File: src/rtl/note_slot_sched.sv
// rtl/note_slot_sched.sv - note-track slot scheduler: spawn, scroll, hit judgment, miss retire, score counters
//
// Purpose: keeps a fixed pool of note slots for the on-screen note track.
//   On each frame tick every live slot scrolls left, and notes that have passed
//   the judgment window are retired as MISS. A spawn request claims the lowest
//   free slot. A drum hit starts a serial scan for the leftmost live note, which
//   is then judged GOOD/BAD when it lies inside the hit window.
//
// Ports:
//   clk          in   system clock
//   rst          in   synchronous active-low reset
//   vsync        in   1-cycle frame tick
//   request      in   [0]=spawn do, [1]=spawn ka (sampled on vsync only)
//   hit_do       in   1-cycle drum-centre pulse
//   hit_ka       in   1-cycle drum-rim pulse
//   slot_valid   out  per-slot live flag
//   slot_type    out  per-slot type (0=do, 1=ka)
//   slot_x       out  per-slot x, slot i at [10*i+9:10*i]
//   judge_valid  out  1-cycle retire pulse
//   judge_result out  01=GOOD 10=BAD 11=MISS, 00 when idle
//   spawn_drop   out  1-cycle pulse when a spawn finds no free slot
//   good_cnt, bad_cnt, miss_cnt  out  saturating 8-bit score counters
module note_slot_sched #(
  parameter int SLOTS   = 8,
  parameter int X_START = 640,
  parameter int X_HIT   = 100,
  parameter int HIT_WIN = 16,
  parameter int STEP    = 4
) (
  input  logic               clk,
  input  logic               rst,
  input  logic               vsync,
  input  logic [1:0]         request,
  input  logic               hit_do,
  input  logic               hit_ka,
  output logic [SLOTS-1:0]   slot_valid,
  output logic [SLOTS-1:0]   slot_type,
  output logic [10*SLOTS-1:0] slot_x,
  output logic               judge_valid,
  output logic [1:0]         judge_result,
  output logic               spawn_drop,
  output logic [7:0]         good_cnt,
  output logic [7:0]         bad_cnt,
  output logic [7:0]         miss_cnt
);

  localparam int IW = (SLOTS > 1) ? $clog2(SLOTS) : 1;
  localparam logic [IW-1:0] LAST_IDX = IW'(SLOTS - 1);
  localparam logic [9:0] X_START10 = 10'(X_START);
  localparam logic [9:0] STEP10    = 10'(STEP);
  // Below this x a note can no longer be hit; it is also the window's low edge.
  localparam logic [9:0] WIN_LO    = 10'(X_HIT - HIT_WIN);
  localparam logic [9:0] WIN_HI    = 10'(X_HIT + HIT_WIN);

  typedef enum logic [1:0] {IDLE, SCAN, JUDGE} state_t;

  state_t state, state_nxt;

  logic [SLOTS-1:0] valid_q;
  logic [SLOTS-1:0] type_q;
  logic [9:0]       x_q [SLOTS];

  logic             hit_type;
  logic [IW-1:0]    idx;
  logic             cand_found;
  logic [IW-1:0]    cand_idx;
  logic [9:0]       cand_x;

  logic             free_found;
  logic [IW-1:0]    free_idx;
  logic [SLOTS-1:0] miss_mask;
  logic             take;
  logic             judge_hit;
  logic             hit_any;

  assign slot_valid = valid_q;
  assign slot_type  = type_q;
  assign hit_any    = hit_do | hit_ka;

  for (genvar g = 0; g < SLOTS; g++) begin : g_x
    assign slot_x[10*g +: 10] = x_q[g];
  end

  // Free-slot search and miss detection both look at pre-update slot state.
  always_comb begin
    free_found = 1'b0;
    free_idx   = '0;
    for (int i = SLOTS - 1; i >= 0; i--) begin
      if (!valid_q[i]) begin
        free_found = 1'b1;
        free_idx   = IW'(i);
      end
    end
  end

  always_comb begin
    miss_mask = '0;
    for (int i = 0; i < SLOTS; i++) begin
      miss_mask[i] = valid_q[i] && (x_q[i] < WIN_LO);
    end
  end

  // Strict '<' keeps the lowest index on equal x.
  always_comb begin
    take = valid_q[idx] && (!cand_found || (x_q[idx] < cand_x));
  end

  // A frame update in the judge cycle discards the judgment.
  always_comb begin
    judge_hit = (state == JUDGE) && !vsync && cand_found &&
                (cand_x >= WIN_LO) && (cand_x <= WIN_HI);
  end

  always_comb begin
    state_nxt = state;
    case (state)
      IDLE:    if (hit_any) state_nxt = SCAN;
      SCAN:    if (!vsync && idx == LAST_IDX) state_nxt = JUDGE;
      JUDGE:   state_nxt = vsync ? SCAN : IDLE;
      default: state_nxt = IDLE;
    endcase
  end

  always_ff @(posedge clk) begin
    if (!rst) state <= IDLE;
    else      state <= state_nxt;
  end

  always_ff @(posedge clk) begin
    if (!rst) begin
      valid_q      <= '0;
      type_q       <= '0;
      for (int i = 0; i < SLOTS; i++) x_q[i] <= '0;
      hit_type     <= 1'b0;
      idx          <= '0;
      cand_found   <= 1'b0;
      cand_idx     <= '0;
      cand_x       <= '0;
      judge_valid  <= 1'b0;
      judge_result <= 2'b00;
      spawn_drop   <= 1'b0;
      good_cnt     <= '0;
      bad_cnt      <= '0;
      miss_cnt     <= '0;
    end else begin
      judge_valid  <= 1'b0;
      judge_result <= 2'b00;
      spawn_drop   <= 1'b0;

      if (vsync) begin
        for (int i = 0; i < SLOTS; i++) begin
          if (valid_q[i]) begin
            if (miss_mask[i]) begin
              valid_q[i] <= 1'b0;
              type_q[i]  <= 1'b0;
              x_q[i]     <= '0;
            end else begin
              x_q[i] <= (x_q[i] >= STEP10) ? (x_q[i] - STEP10) : '0;
            end
          end
        end
        // Any number of misses in one frame collapses to one pulse and one count.
        if (|miss_mask) begin
          judge_valid  <= 1'b1;
          judge_result <= 2'b11;
          if (miss_cnt != 8'hff) miss_cnt <= miss_cnt + 8'd1;
        end
        // The chosen slot was free, so the scroll loop above never touched it.
        if (request != 2'b00) begin
          if (free_found) begin
            valid_q[free_idx] <= 1'b1;
            type_q[free_idx]  <= (request == 2'b10);
            x_q[free_idx]     <= X_START10;
          end else begin
            spawn_drop <= 1'b1;
          end
        end
      end else if (judge_hit) begin
        valid_q[cand_idx] <= 1'b0;
        type_q[cand_idx]  <= 1'b0;
        x_q[cand_idx]     <= '0;
        judge_valid       <= 1'b1;
        if (type_q[cand_idx] == hit_type) begin
          judge_result <= 2'b01;
          if (good_cnt != 8'hff) good_cnt <= good_cnt + 8'd1;
        end else begin
          judge_result <= 2'b10;
          if (bad_cnt != 8'hff) bad_cnt <= bad_cnt + 8'd1;
        end
      end

      case (state)
        IDLE: begin
          if (hit_any) begin
            hit_type   <= hit_ka & ~hit_do;
            idx        <= '0;
            cand_found <= 1'b0;
          end
        end
        SCAN: begin
          if (vsync) begin
            idx        <= '0;
            cand_found <= 1'b0;
          end else begin
            if (take) begin
              cand_found <= 1'b1;
              cand_idx   <= idx;
              cand_x     <= x_q[idx];
            end
            idx <= idx + IW'(1);
          end
        end
        JUDGE: begin
          idx        <= '0;
          cand_found <= 1'b0;
        end
        default: begin
          idx        <= '0;
          cand_found <= 1'b0;
        end
      endcase
    end
  end

endmodule

File: config.mk
export PLATFORM = asap7
export DESIGN_NAME = note_slot_sched
export DESIGN_NICKNAME = d
export VERILOG_FILES = /design/src/rtl/note_slot_sched.sv
export SDC_FILE = /design/constraint.sdc
export NUM_CORES = 1
export LEC_CHECK = 0
export ABC_AREA = 1
export BUFFER_PORTS_ARGS = -buffer_cell BUFx4_ASAP7_75t_R
export CAP_MARGIN = 30
export CORE_ASPECT_RATIO = 0.75
export CORE_UTILIZATION = 30
export CORNER = WC
export CTS_BUF_LIST = BUFx2_ASAP7_75t_R
export DETAILED_ROUTE_END_ITERATION = 12
export PLACE_DENSITY = 0.46
export SETUP_SLACK_MARGIN = 10.0
export SLEW_MARGIN = 15
export SYNTH_ARGS = -nofsm -noshare
export SYNTH_HDL_FRONTEND = slang
export SYNTH_SLANG_ARGS = --single-unit
File: constraint.sdc
# times in ps, capacitances in fF
create_clock -name clk -period 1235 [get_ports clk]
set_clock_uncertainty 20 [all_clocks]
set_input_delay 123.5 -clock clk [delete_from_list [all_inputs] [get_ports clk]]
set_output_delay 123.5 -clock clk [all_outputs]
set_load 5 [all_outputs]
==> run metrics, run 1 <==
total power=~0.21 mW; share of cells above drive strength 1=0.236; final setup margin=approximately 380 ps; R2R setup slack=approximately 380 ps; Critical Path Most Common Cell=NOR2x1; drt wl/cell=around 2.7 um; unrepaired setup endpoints after global routing=no; Slew Limit Fails=0; adder-cell share of the synthesized area=0; detailed placement HPWL=between 3000 and 4000 um; number of max-cap violations=0; setup bufs post-CTS=0; Mean Syn Cell Area=between 0.1 and 0.15 um2; post-route ant nets=0; R2R cell count=13; WP buf/inv=2; slew at the pin with the worst max-slew slack=244 ps; Critical Path AT=about 940 ps; hold endpoint=hit_type; cell area after layout=154 um2; Power Dens Cells=approximately 1400 nW/um2; Final Cycle Share=0.692; Worst IR Drop VDD=approximately 0.33 mV; Worst-path clk slew=~58 ps; simple-gate share of the synthesized area=0.289; Finished Core Util=0.331; starting density of the core=0.303; Slew HR=0.239; final net count=about 1.4k; Initial DRT Pass Iterations=4; Core ar.=465 um2; CTS buffer count=17; first-pass GRT wire length=just under 6000 um; clock latency at the later pin of the worst-skew pair=roughly 140 ps; Seq cells post-synth=around 130; Top delay family on crit path=simple AND/OR/NAND/NOR gates; CP max FO=26; Finished Layout Cells=1504; Most used DFF post-synth=DFFHQNx1; Via density=roughly 7.4; Die Y=slightly above 20 um; top-count cell post-synth=INVx1; H-tree levels=4; count of cell types in the netlist=between 40 and 50; Synth Cell Area=141 um2; critical path type=reg -> reg; Post-synth top cells=INVx1, NAND2x1, DFFHQNx1; instance count on the critical path=13; FF-to-FF End=cand_x[4]; CP max-delay cell=DFFHQNx3; Syn-to-layout area delta=9.12%; asr flop ratio synth=0; CP cell instances=BUFx2 -> NOR2x1 -> INVx1 -> AOI21x1 -> NAND2x1 -> AOI21x1 -> NOR2x1 -> NOR2x1 -> NAND2x1 -> NOR2x1 -> OAI21x1 -> NAND3x1 -> AOI21x1; HP Class=in -> reg; grt total ovfl=0; Mapped Cells=between 1k and 1.5k; drt total wl=4050 um; Setup TNS=0 ps; Die Area=between 500 and 600 um2; PostCTS Resize Cnt=0; Syn. warnings=1; # clock sinks=around 130; diodes inserted=0; Buffers on Ports=114; register area share after synthesis=0.267; pin count of the biggest net entering global routing=40; dpl cells=1472; critical path required time=1324 ps; CP endpoint kind=flip-flop; Final Hold Viols=0; largest area contributor in the netlist=DFFHQNx1; FMAX=about 1.2 GHz; run status=finished clean; XOR/XNOR Fraction of Synth Area=0.0251; Tot GR Track Use=0.0872; Post-Place Worst Slack=404 ps; top cells by area, synth=DFFHQNx1, NAND2x1, OAI21x1, AOI21x1, NOR2x1; largest family of logic cells by synthesized area=compound AO/OA/AOI/OAI gates; Max Root-Sink Buffers=2; Critical Path Max Stage Delay=172 ps; post-synth top area share=0.267; # setup viols final=0; critical path startpoint category=flip-flop; vias in the first global route=around 10k; Die Width=27.0 um; area post-placement=151 um2; Compound-Gate Fraction of Synth Area=0.303; hold_sp=hit_do; Hold Crit Depth=3; via count=about 11k; gp weighted congestion=roughly 0.58; worst hold margin=around 27 ps; post-route DRC violation count=0; Site Rows=just under 70; I/O Pins=approximately 130; CTS Hold Bufs=0; Pleak=2280 nW; minimum clock period=855 ps; initial drt markers=150; CTS tree=built; Clock Root Buffer=BUFx2
worst max-delay path by stage:
stage,endpoint,start
after global routing,cand_x[9],flip-flop
final,cand_x[4],flip-flop
after global placement,cand_x[4],flip-flop
after floorplan,x_q[6][7],vsync
after CTS,cand_idx[2],flip-flop
after detailed placement,cand_x[2],flip-flop
cells in the final DEF, fill, tap and decap left out, types with 2 or more instances in the layout:
master    count
NAND2x1     152
DFFHQNx1    126
DFFHQNx2      2
AOI21x1      98
INVx1       203
OR4x1         6
AOI211x1     10
AO21x2        5
AOI22x1       4
OA21x2       44
AND5x1        3
OA211x2      16
OR3x1        25
NAND3x1      18
NOR2x1      105
AO22x1        4
AO21x1       86
INVx2        22
AND2x2       57
XOR2x2       21
OAI21x1     103
NOR2x2        2
BUFx4       114
AO221x1       5
INVx4         4
BUFx2        24
AND3x1       58
AND2x4        2
TIELOx1      16
OAI22x1       4
INVx3         4
AND4x1        9
AO32x1        6
metal layers:
layer / GRT usage / up-vias / wire [um]
M2: 0.225 / 6160 / 1880
M1: - / 4268 / -
M6: 0 / 0 / 0
M7: 0 / - / 0
M5: 0.0177 / 0 / 98
M4: 0.0251 / 125 / 275
M3: 0.158 / 519 / 1790
registers in the layout (all words and copies together), names as in the netlist, 2 cells and up, named ones only:
signal and flops:
miss_cnt 8, state 2, slot_valid 8, judge_result 2, cand_x 8, idx 3
x_q 64, good_cnt 8, cand_idx 3, slot_type 8, bad_cnt 8
tightest hold or removal path, cell delays in order:
cell and delay, ps:
BUFx4 29, INVx1 11, OA211x2 46
logic make-up (layout without fill, tap and decap cells):
family,count (synthesis),after routing
DFF,129,129
AOI/OAI and AO/OA,385,385
xor gates and xnor gates,22,22
and+or+nand+nor,442,442
other,1,16
buffers and inverters,293,372
where the power goes:
group          leakage, nW  internal, mW  switching, mW
combinational         1920        0.0188         0.0306
sequential             330        0.0999        0.00313
clock                 29.9        0.0150         0.0388
cell type report:
| type | count | area [um2] |
|---|---|---|
| clock buffers | 19 | 1.39 |
| clock inverters | 13 | 0.875 |
| fillers | 2296 | 311 |
| inverters | 221 | 10.0 |
| multi-input cells | 849 | 87.0 |
| flip-flops and latches | 129 | 37.7 |
| well taps | 138 | 4.02 |
| tie cells | 16 | 0.700 |
| repair buffers | 119 | 12.0 |
(Power assumes the default switching activity.)
==> run 2: changes to the inputs <==
--- a/config.mk
+++ b/config.mk
@@ -5,7 +5,7 @@
 export SDC_FILE = /design/constraint.sdc
 export NUM_CORES = 1
 export LEC_CHECK = 0
-export ABC_AREA = 1
+export ABC_AREA = 0
 export BUFFER_PORTS_ARGS = -buffer_cell BUFx4_ASAP7_75t_R
 export CAP_MARGIN = 30
 export CORE_ASPECT_RATIO = 0.75
==> constraint.sdc (replaced) <==
# times in ps, capacitances in fF
create_clock -name clk -period 812 [get_ports clk]
set_clock_uncertainty 20 [all_clocks]
set_input_delay 81.2 -clock clk [delete_from_list [all_inputs] [get_ports clk]]
set_output_delay 81.2 -clock clk [all_outputs]
set_load 5 [all_outputs]
==> run 2 against run 1 <==
Net effect:
- cell count is 17% lower
- worst hold slack got worse by 2.5 ps
- sequential power up 56%
- wire length fell by 15%
- global-route usage fell by 0.074 points
- non-clock buffer count is 16 higher
- largest cell class unchanged
- largest power group unchanged
==> run metrics, run 2 <==
run status=finished clean; via count=9629 (-13%); CP cell instances=BUFx6f -> NAND2x1 -> OA211x2 -> AO21x1 -> OR3x1 -> OA211x2 -> AO31x2 -> AO22x2 -> NOR2x1 -> OA211x2; Site Rows=63 (-8.7%); Clock Root Buffer=BUFx2; Compound-Gate Fraction of Synth Area=0.281 (-0.0226); largest family of logic cells by synthesized area=compound AO/OA/AOI/OAI gates; WP buf/inv=1 (-1); Pleak=1990 nW (-12%); CTS buffer count=17 (unchanged); post-route ant nets=0 (unchanged); filler instances=1992 (-13%); CTS Hold Bufs=7 (+7); top-count cell post-synth=INVx1; post-route DRC violation count=0 (unchanged); Biggest register=x_q; register area=37.6 um2 (about the same); minimum clock period=737 ps (-118 ps); Synth Cell Area=119 um2 (-15%); Critical Path Max Stage Delay=149 ps (-23 ps); largest area contributor in the netlist=DFFHQNx1; Worst IR Drop VDD=0.713 mV (+110%); grt total ovfl=0 (unchanged); Critical Path Most Common Cell=OA211x2; Hold Crit Depth=4 (+1); starting density of the core=0.305 (+0.00240); FMAX=1.36 GHz (+16%); first-pass GRT wire length=4990 um (-16%); combinational power share=0.220 (-0.026); drt total wl=3440 um (-15%); Syn-to-layout area delta=11.1%; Buffers on Ports=114 (unchanged); unrepaired setup endpoints after global routing=no; FF-to-FF End=cand_x[2]; worst hold margin=24.9 ps (-2.50 ps); Net Switching=0.101 mW (+40%); Max Root-Sink Buffers=2 (unchanged); Top delay family on crit path=compound AO/OA/AOI/OAI gates; Final Cycle Share=0.907 (+0.215); R2R setup slack=75 ps (-305 ps); CTS tree=built; slew at the pin with the worst max-slew slack=188 ps (-55.2 ps); Critical Path AT=827 ps (-117 ps); area of the multi-input gates=68.5 um2 (-21%); Slew HR=0.411 (+0.172); diodes inserted=0 (unchanged); clock latency at the later pin of the worst-skew pair=136 ps (-4 ps); hold_sp=vsync; register area share after synthesis=0.315 (+0.0484); Mean Syn Cell Area=0.117 um2 (+5.5%); simple-gate share of the synthesized area=0.265 (-0.0248); # clock sinks=129 (unchanged); share of cells above drive strength 1=0.335 (+0.0984); total power=0.310 mW (+49%); PostCTS Resize Cnt=0 (unchanged); initial drt markers=245 (+63%); max FFs per register=64 (unchanged); Most used DFF post-synth=DFFHQNx1; Post-synth top cells=INVx1, DFFHQNx1, AO21x1; H-tree levels=4 (unchanged); drt wl/cell=2.75 um (+1.9%); Via density=7.69 (+4.5%); Mapped Cells=1021 (-20%); critical path required time=902 ps (-422 ps); count of cell types in the netlist=42 (-2.3%); setup bufs post-CTS=0 (unchanged); Die Y=19.3 um (-7.2%); post-synth top area share=0.315 (+0.0484); critical path type=reg -> reg; Die Width=25.0 um (-7.4%); switch share=0.326 (-0.0215); Flop pwr share=0.521 (+0.026); Initial DRT Pass Iterations=3 (-1); pin count of the biggest net entering global routing=48 (+20%); CP max FO=29 (+12%); Tot GR Track Use=0.0864 (-0.000743); most frequent cells in the layout=INVx1, DFFHQNx1, BUFx4; Seq cells post-synth=129 (unchanged); vias in the first global route=8356 (-16%); top cells by area, synth=DFFHQNx1, AO21x1, NAND2x1, INVx1, OA21x2; Setup TNS=0 ps (unchanged); detailed placement HPWL=2730 um (-15%); Clock power frac=0.259 (about the same); CP max-delay cell=DFFHQNx3; gp weighted congestion=0.585 (+0.26%); XOR/XNOR Fraction of Synth Area=0.0256 (+0.000505); HP Class=in -> reg; Syn. warnings=1 (unchanged); CP endpoint kind=flip-flop; Slew Limit Fails=0 (unchanged); final setup margin=75.3 ps (-305 ps); Finished Core Util=0.339 (+0.00868); commonest non-fill, non-tap cell in the layout=INVx1; Post-Place Worst Slack=101 ps (-303 ps); critical path startpoint category=flip-flop; Power Internal=0.207 mW (+55%); Power Dens Cells=2340 nW/um2 (+73%); Final Hold Viols=0 (unchanged); I/O Pins=131 (unchanged); final net count=1120 (-18%); Worst-path clk slew=58 ps (about the same); R2R cell count=10 (-3); number of max-cap violations=0 (unchanged); # setup viols final=0 (unchanged); Die Area=482 um2 (-14%); hold endpoint=slot_valid[7]; Core ar.=390 um2 (-16%); asr flop ratio synth=0 (unchanged); adder-cell share of the synthesized area=0.00330 (+0.00330)
## run 2: cell count changes in the layout (fill, tap and decap cells not counted), moves of 19 or more
| cell | change |
|---|---|
| OR2x2 | +19 |
| NAND2x1 | -71 |
| OA211x2 | +32 |
| XOR2x2 | -21 |
| OAI21x1 | -81 |
| AOI21x1 | -76 |
| INVx1 | -56 |
| NOR2x1 | -67 |
| OR3x1 | +23 |
## run 2: final cells by class
type	instances	area share
well taps	126	0.0277
inverters	148	0.0490
repair buffers	135	0.100
flip-flops and latches	129	0.284
tie cells	16	0.00528
clock inverters	13	0.00660
clock buffers	19	0.0105
multi-input cells	666	0.517
## run 2: power groups by stage
stage	Sequential, mW	Combinational (mW)	Clock, mW
6_report	0.161	0.0683	0.0804
3_3_place_gp	0.168	0.0677	0
5_1_grt	0.162	0.0711	0.0886
4_1_cts	0.161	0.0683	0.0830
2_1_floorplan	0.166	0.0573	0
3_5_place_dp	0.168	0.0676	0
## run 2: logic make-up after synthesis
| logic type | count (synthesis) |
|---|---|
| compound gates | 304 |
| buf+inv | 225 |
| other cells | 1 |
| fa+ha+maj | 3 |
| xor+xnor | 19 |
| flops | 129 |
| simple gates | 340 |
## run 2: stage by stage
step / std cells / cell area (um2)
6_report: 1252 / 132
2_1_floorplan: 1036 / 120
3_3_place_gp: 1212 / 130
5_1_grt: 1252 / 132
3_5_place_dp: 1212 / 130
4_1_cts: 1251 / 132
## run 2: worst min-delay path: stages
cell	delay (ps)
BUFx2	19
BUFx4	48
AOI22x1	19
AO32x1	38
## run 2: worst max-delay path by stage
stage / cells after the start / start / to
final: 10 / flip-flop / cand_x[2]
after CTS: 10 / flip-flop / cand_x[2]
after floorplan: 11 / cand_x[5] / good_cnt[5]
after global routing: 10 / flip-flop / cand_idx[2]
after global placement: 10 / flip-flop / cand_idx[2]
after detailed placement: 10 / flip-flop / cand_idx[1]
## run 2: layer usage
metal  part of all wire  track usage  wire, um
M6                    0            0         0
M7                    0            0         0
M5                0.027       0.0193        94
M3                 0.41        0.143      1420
M2                 0.48        0.229      1640
M4                0.084       0.0352       288
==> run 3: changes to the inputs <==
--- a/config.mk
+++ b/config.mk
@@ -14,6 +14,7 @@
 export CTS_BUF_LIST = BUFx2_ASAP7_75t_R
 export DETAILED_ROUTE_END_ITERATION = 12
 export PLACE_DENSITY = 0.46
+export REMOVE_ABC_BUFFERS = 1
 export SETUP_SLACK_MARGIN = 10.0
 export SLEW_MARGIN = 15
 export SYNTH_ARGS = -nofsm -noshare
==> run 3 against run 2 <==
Net effect:
- critical path depth down 1
- die area unchanged
- non-clock buffer count unchanged
- power up 1.3%
- combinational power about the same
- wire length up 1.8%
- critical path type unchanged
- critical endpoint unchanged
- largest power group unchanged
==> run metrics, run 3 (synthesized netlist as in run 2, its figures left out) <==
Finished Core Util=0.340 (about the same); clock latency at the later pin of the worst-skew pair=140 ps (+3 ps); CTS tree=built; Power Dens Cells=2370 nW/um2 (+1.2%); post-route ant nets=0 (unchanged); I/O Pins=131 (unchanged); FMAX=1.37 GHz (+1.3%); most frequent cells in the layout=INVx1, DFFHQNx1, BUFx4; Critical Path AT=818 ps (-8 ps); Slew Limit Fails=0 (unchanged); Max Root-Sink Buffers=2 (unchanged); vias in the first global route=8322 (-0.41%); Finished Layout Cells=1252 (unchanged); Final Cycle Share=0.896 (-0.0112); minimum clock period=728 ps (-9.12 ps); total power=0.314 mW (+1.3%); setup bufs post-CTS=0 (unchanged); Via density=7.84 (+2.0%); WL M2=1630 um (-0.43%); Die Width=25.0 um (unchanged); via count=9821 (+2.0%); Worst IR Drop VDD=0.736 mV (+3.3%); CP cell instances=BUFx6f -> OA211x2 -> AO21x1 -> OR3x1 -> OA211x2 -> AO31x2 -> AO22x2 -> NOR2x1 -> OA211x2; drt total wl=3500 um (+1.8%); initial drt markers=246 (+0.41%); diodes inserted=0 (unchanged); area of the multi-input gates=68.5 um2 (unchanged); area post-placement=129 um2 (-0.12%); Syn-to-layout area delta=11.2% (about the same); Die Y=19.3 um (unchanged); Critical Path Max Stage Delay=118 ps (-30 ps); register area=37.6 um2 (unchanged); CP max-delay cell=DFFHQNx3; Die Area=482 um2 (unchanged); Final Hold Viols=0 (unchanged); CP endpoint kind=flip-flop; Pleak=2000 nW (+0.20%); critical path required time=903 ps (about the same); grt total ovfl=0 (unchanged); Tot GR Track Use=0.0876 (+0.00121); HP Class=in -> reg; unrepaired setup endpoints after global routing=no; Initial DRT Pass Iterations=4 (+1); CTS buffer count=17 (unchanged); starting density of the core=0.305 (unchanged); CP max FO=64 (+120%); cell area after layout=133 um2 (about the same); Worst-path clk slew=62 ps (+4 ps); commonest non-fill, non-tap cell in the layout=INVx1; Buffers on Ports=114 (unchanged); H-tree levels=4 (unchanged); post-route DRC violation count=0 (unchanged); Core ar.=390 um2 (unchanged); # setup viols final=0 (unchanged); Clock Root Buffer=BUFx2; Biggest register=x_q; Site Rows=63 (unchanged); Slew HR=0.277 (-0.134); first-pass GRT wire length=5020 um (+0.68%); dpl cells=1210 (-0.17%); number of max-cap violations=0 (unchanged); share of cells above drive strength 1=0.335 (unchanged); gp weighted congestion=0.589 (+0.68%); critical path startpoint category=flip-flop; # clock sinks=129 (unchanged); M3 wire length=1450 um (+2.1%); filler instances=1957 (-1.8%); Critical Path Most Common Cell=OA211x2; wire length on M4=325 um (+13%); Setup TNS=0 ps (unchanged); pin count of the biggest net entering global routing=65 (+35%); run status=finished clean; DR top layer=M5; slew at the pin with the worst max-slew slack=231 ps (+43.0 ps); max FFs per register=64 (unchanged); detailed placement HPWL=2730 um (about the same); critical path type=reg -> reg; drt wl/cell=2.79 um (+1.8%); final net count=1120 (unchanged)
run 3: cell types whose count changed in the layout (fill, tap and decap cells not counted), sizes merged:
cell / change
INV: +2
BUF: -2
run 3: critical path: cells and delay by family, from the launching register on:
family	cells	cell delay, ps
AO/OA/AOI/OAI	6	340
buffers and inverters	1	64
flip-flops	1	118
AND/OR/NAND/NOR	2	125
run 3: layer usage:
layer  vias up  global-route usage
M7           -                   0
M6           0                   0
M5           0              0.0201
M4         127              0.0305
M3         606               0.145
M2        5426               0.236
M1        3662                   -
run 3: path summary, 6_finish.rpt:
kind                            cells after the start  slack (ps)     endpoint        start
worst max-delay path                                9          84    cand_x[2]    flip-flop
worst min-delay path                                4          22    flip-flop       hit_ka
worst max register to register                      9          84    cand_x[2]    flip-flop
worst min register to register                      1          62  miss_cnt[7]  miss_cnt[7]
run 3: per-stage QoR:
stage	hold slack [ps]	setup WS (ps)
6_report	21.5	84.4
5_1_grt	0.905	74.8
3_5_place_dp	62.0	121
4_1_cts	4.76	106
2_1_floorplan	59.0	-69.8
3_3_place_gp	62.3	133
run 3: area by class of cell:
class,instances,share of cell area
clock inverters,15,0.00880
flip-flops and latches,129,0.284
repair buffers,135,0.0998
well taps,126,0.0277
inverters,148,0.0489
clock buffers,17,0.00935
multi-input cells,666,0.516
tie cells,16,0.00528
run 3: report_power, final:
group          internal (mW)  switching [mW]  leakage, nW
Sequential             0.154         0.00689          330
Clock                 0.0233          0.0610         33.7
Combinational         0.0298          0.0368         1630
run 3: timing repair:
| item | in CTS | in global routing |
|---|---|---|
| endpoints found under the hold margin | 11 | 8 |
| hold buffers | 7 | 3 |
| gates resized for setup | 0 | 0 |
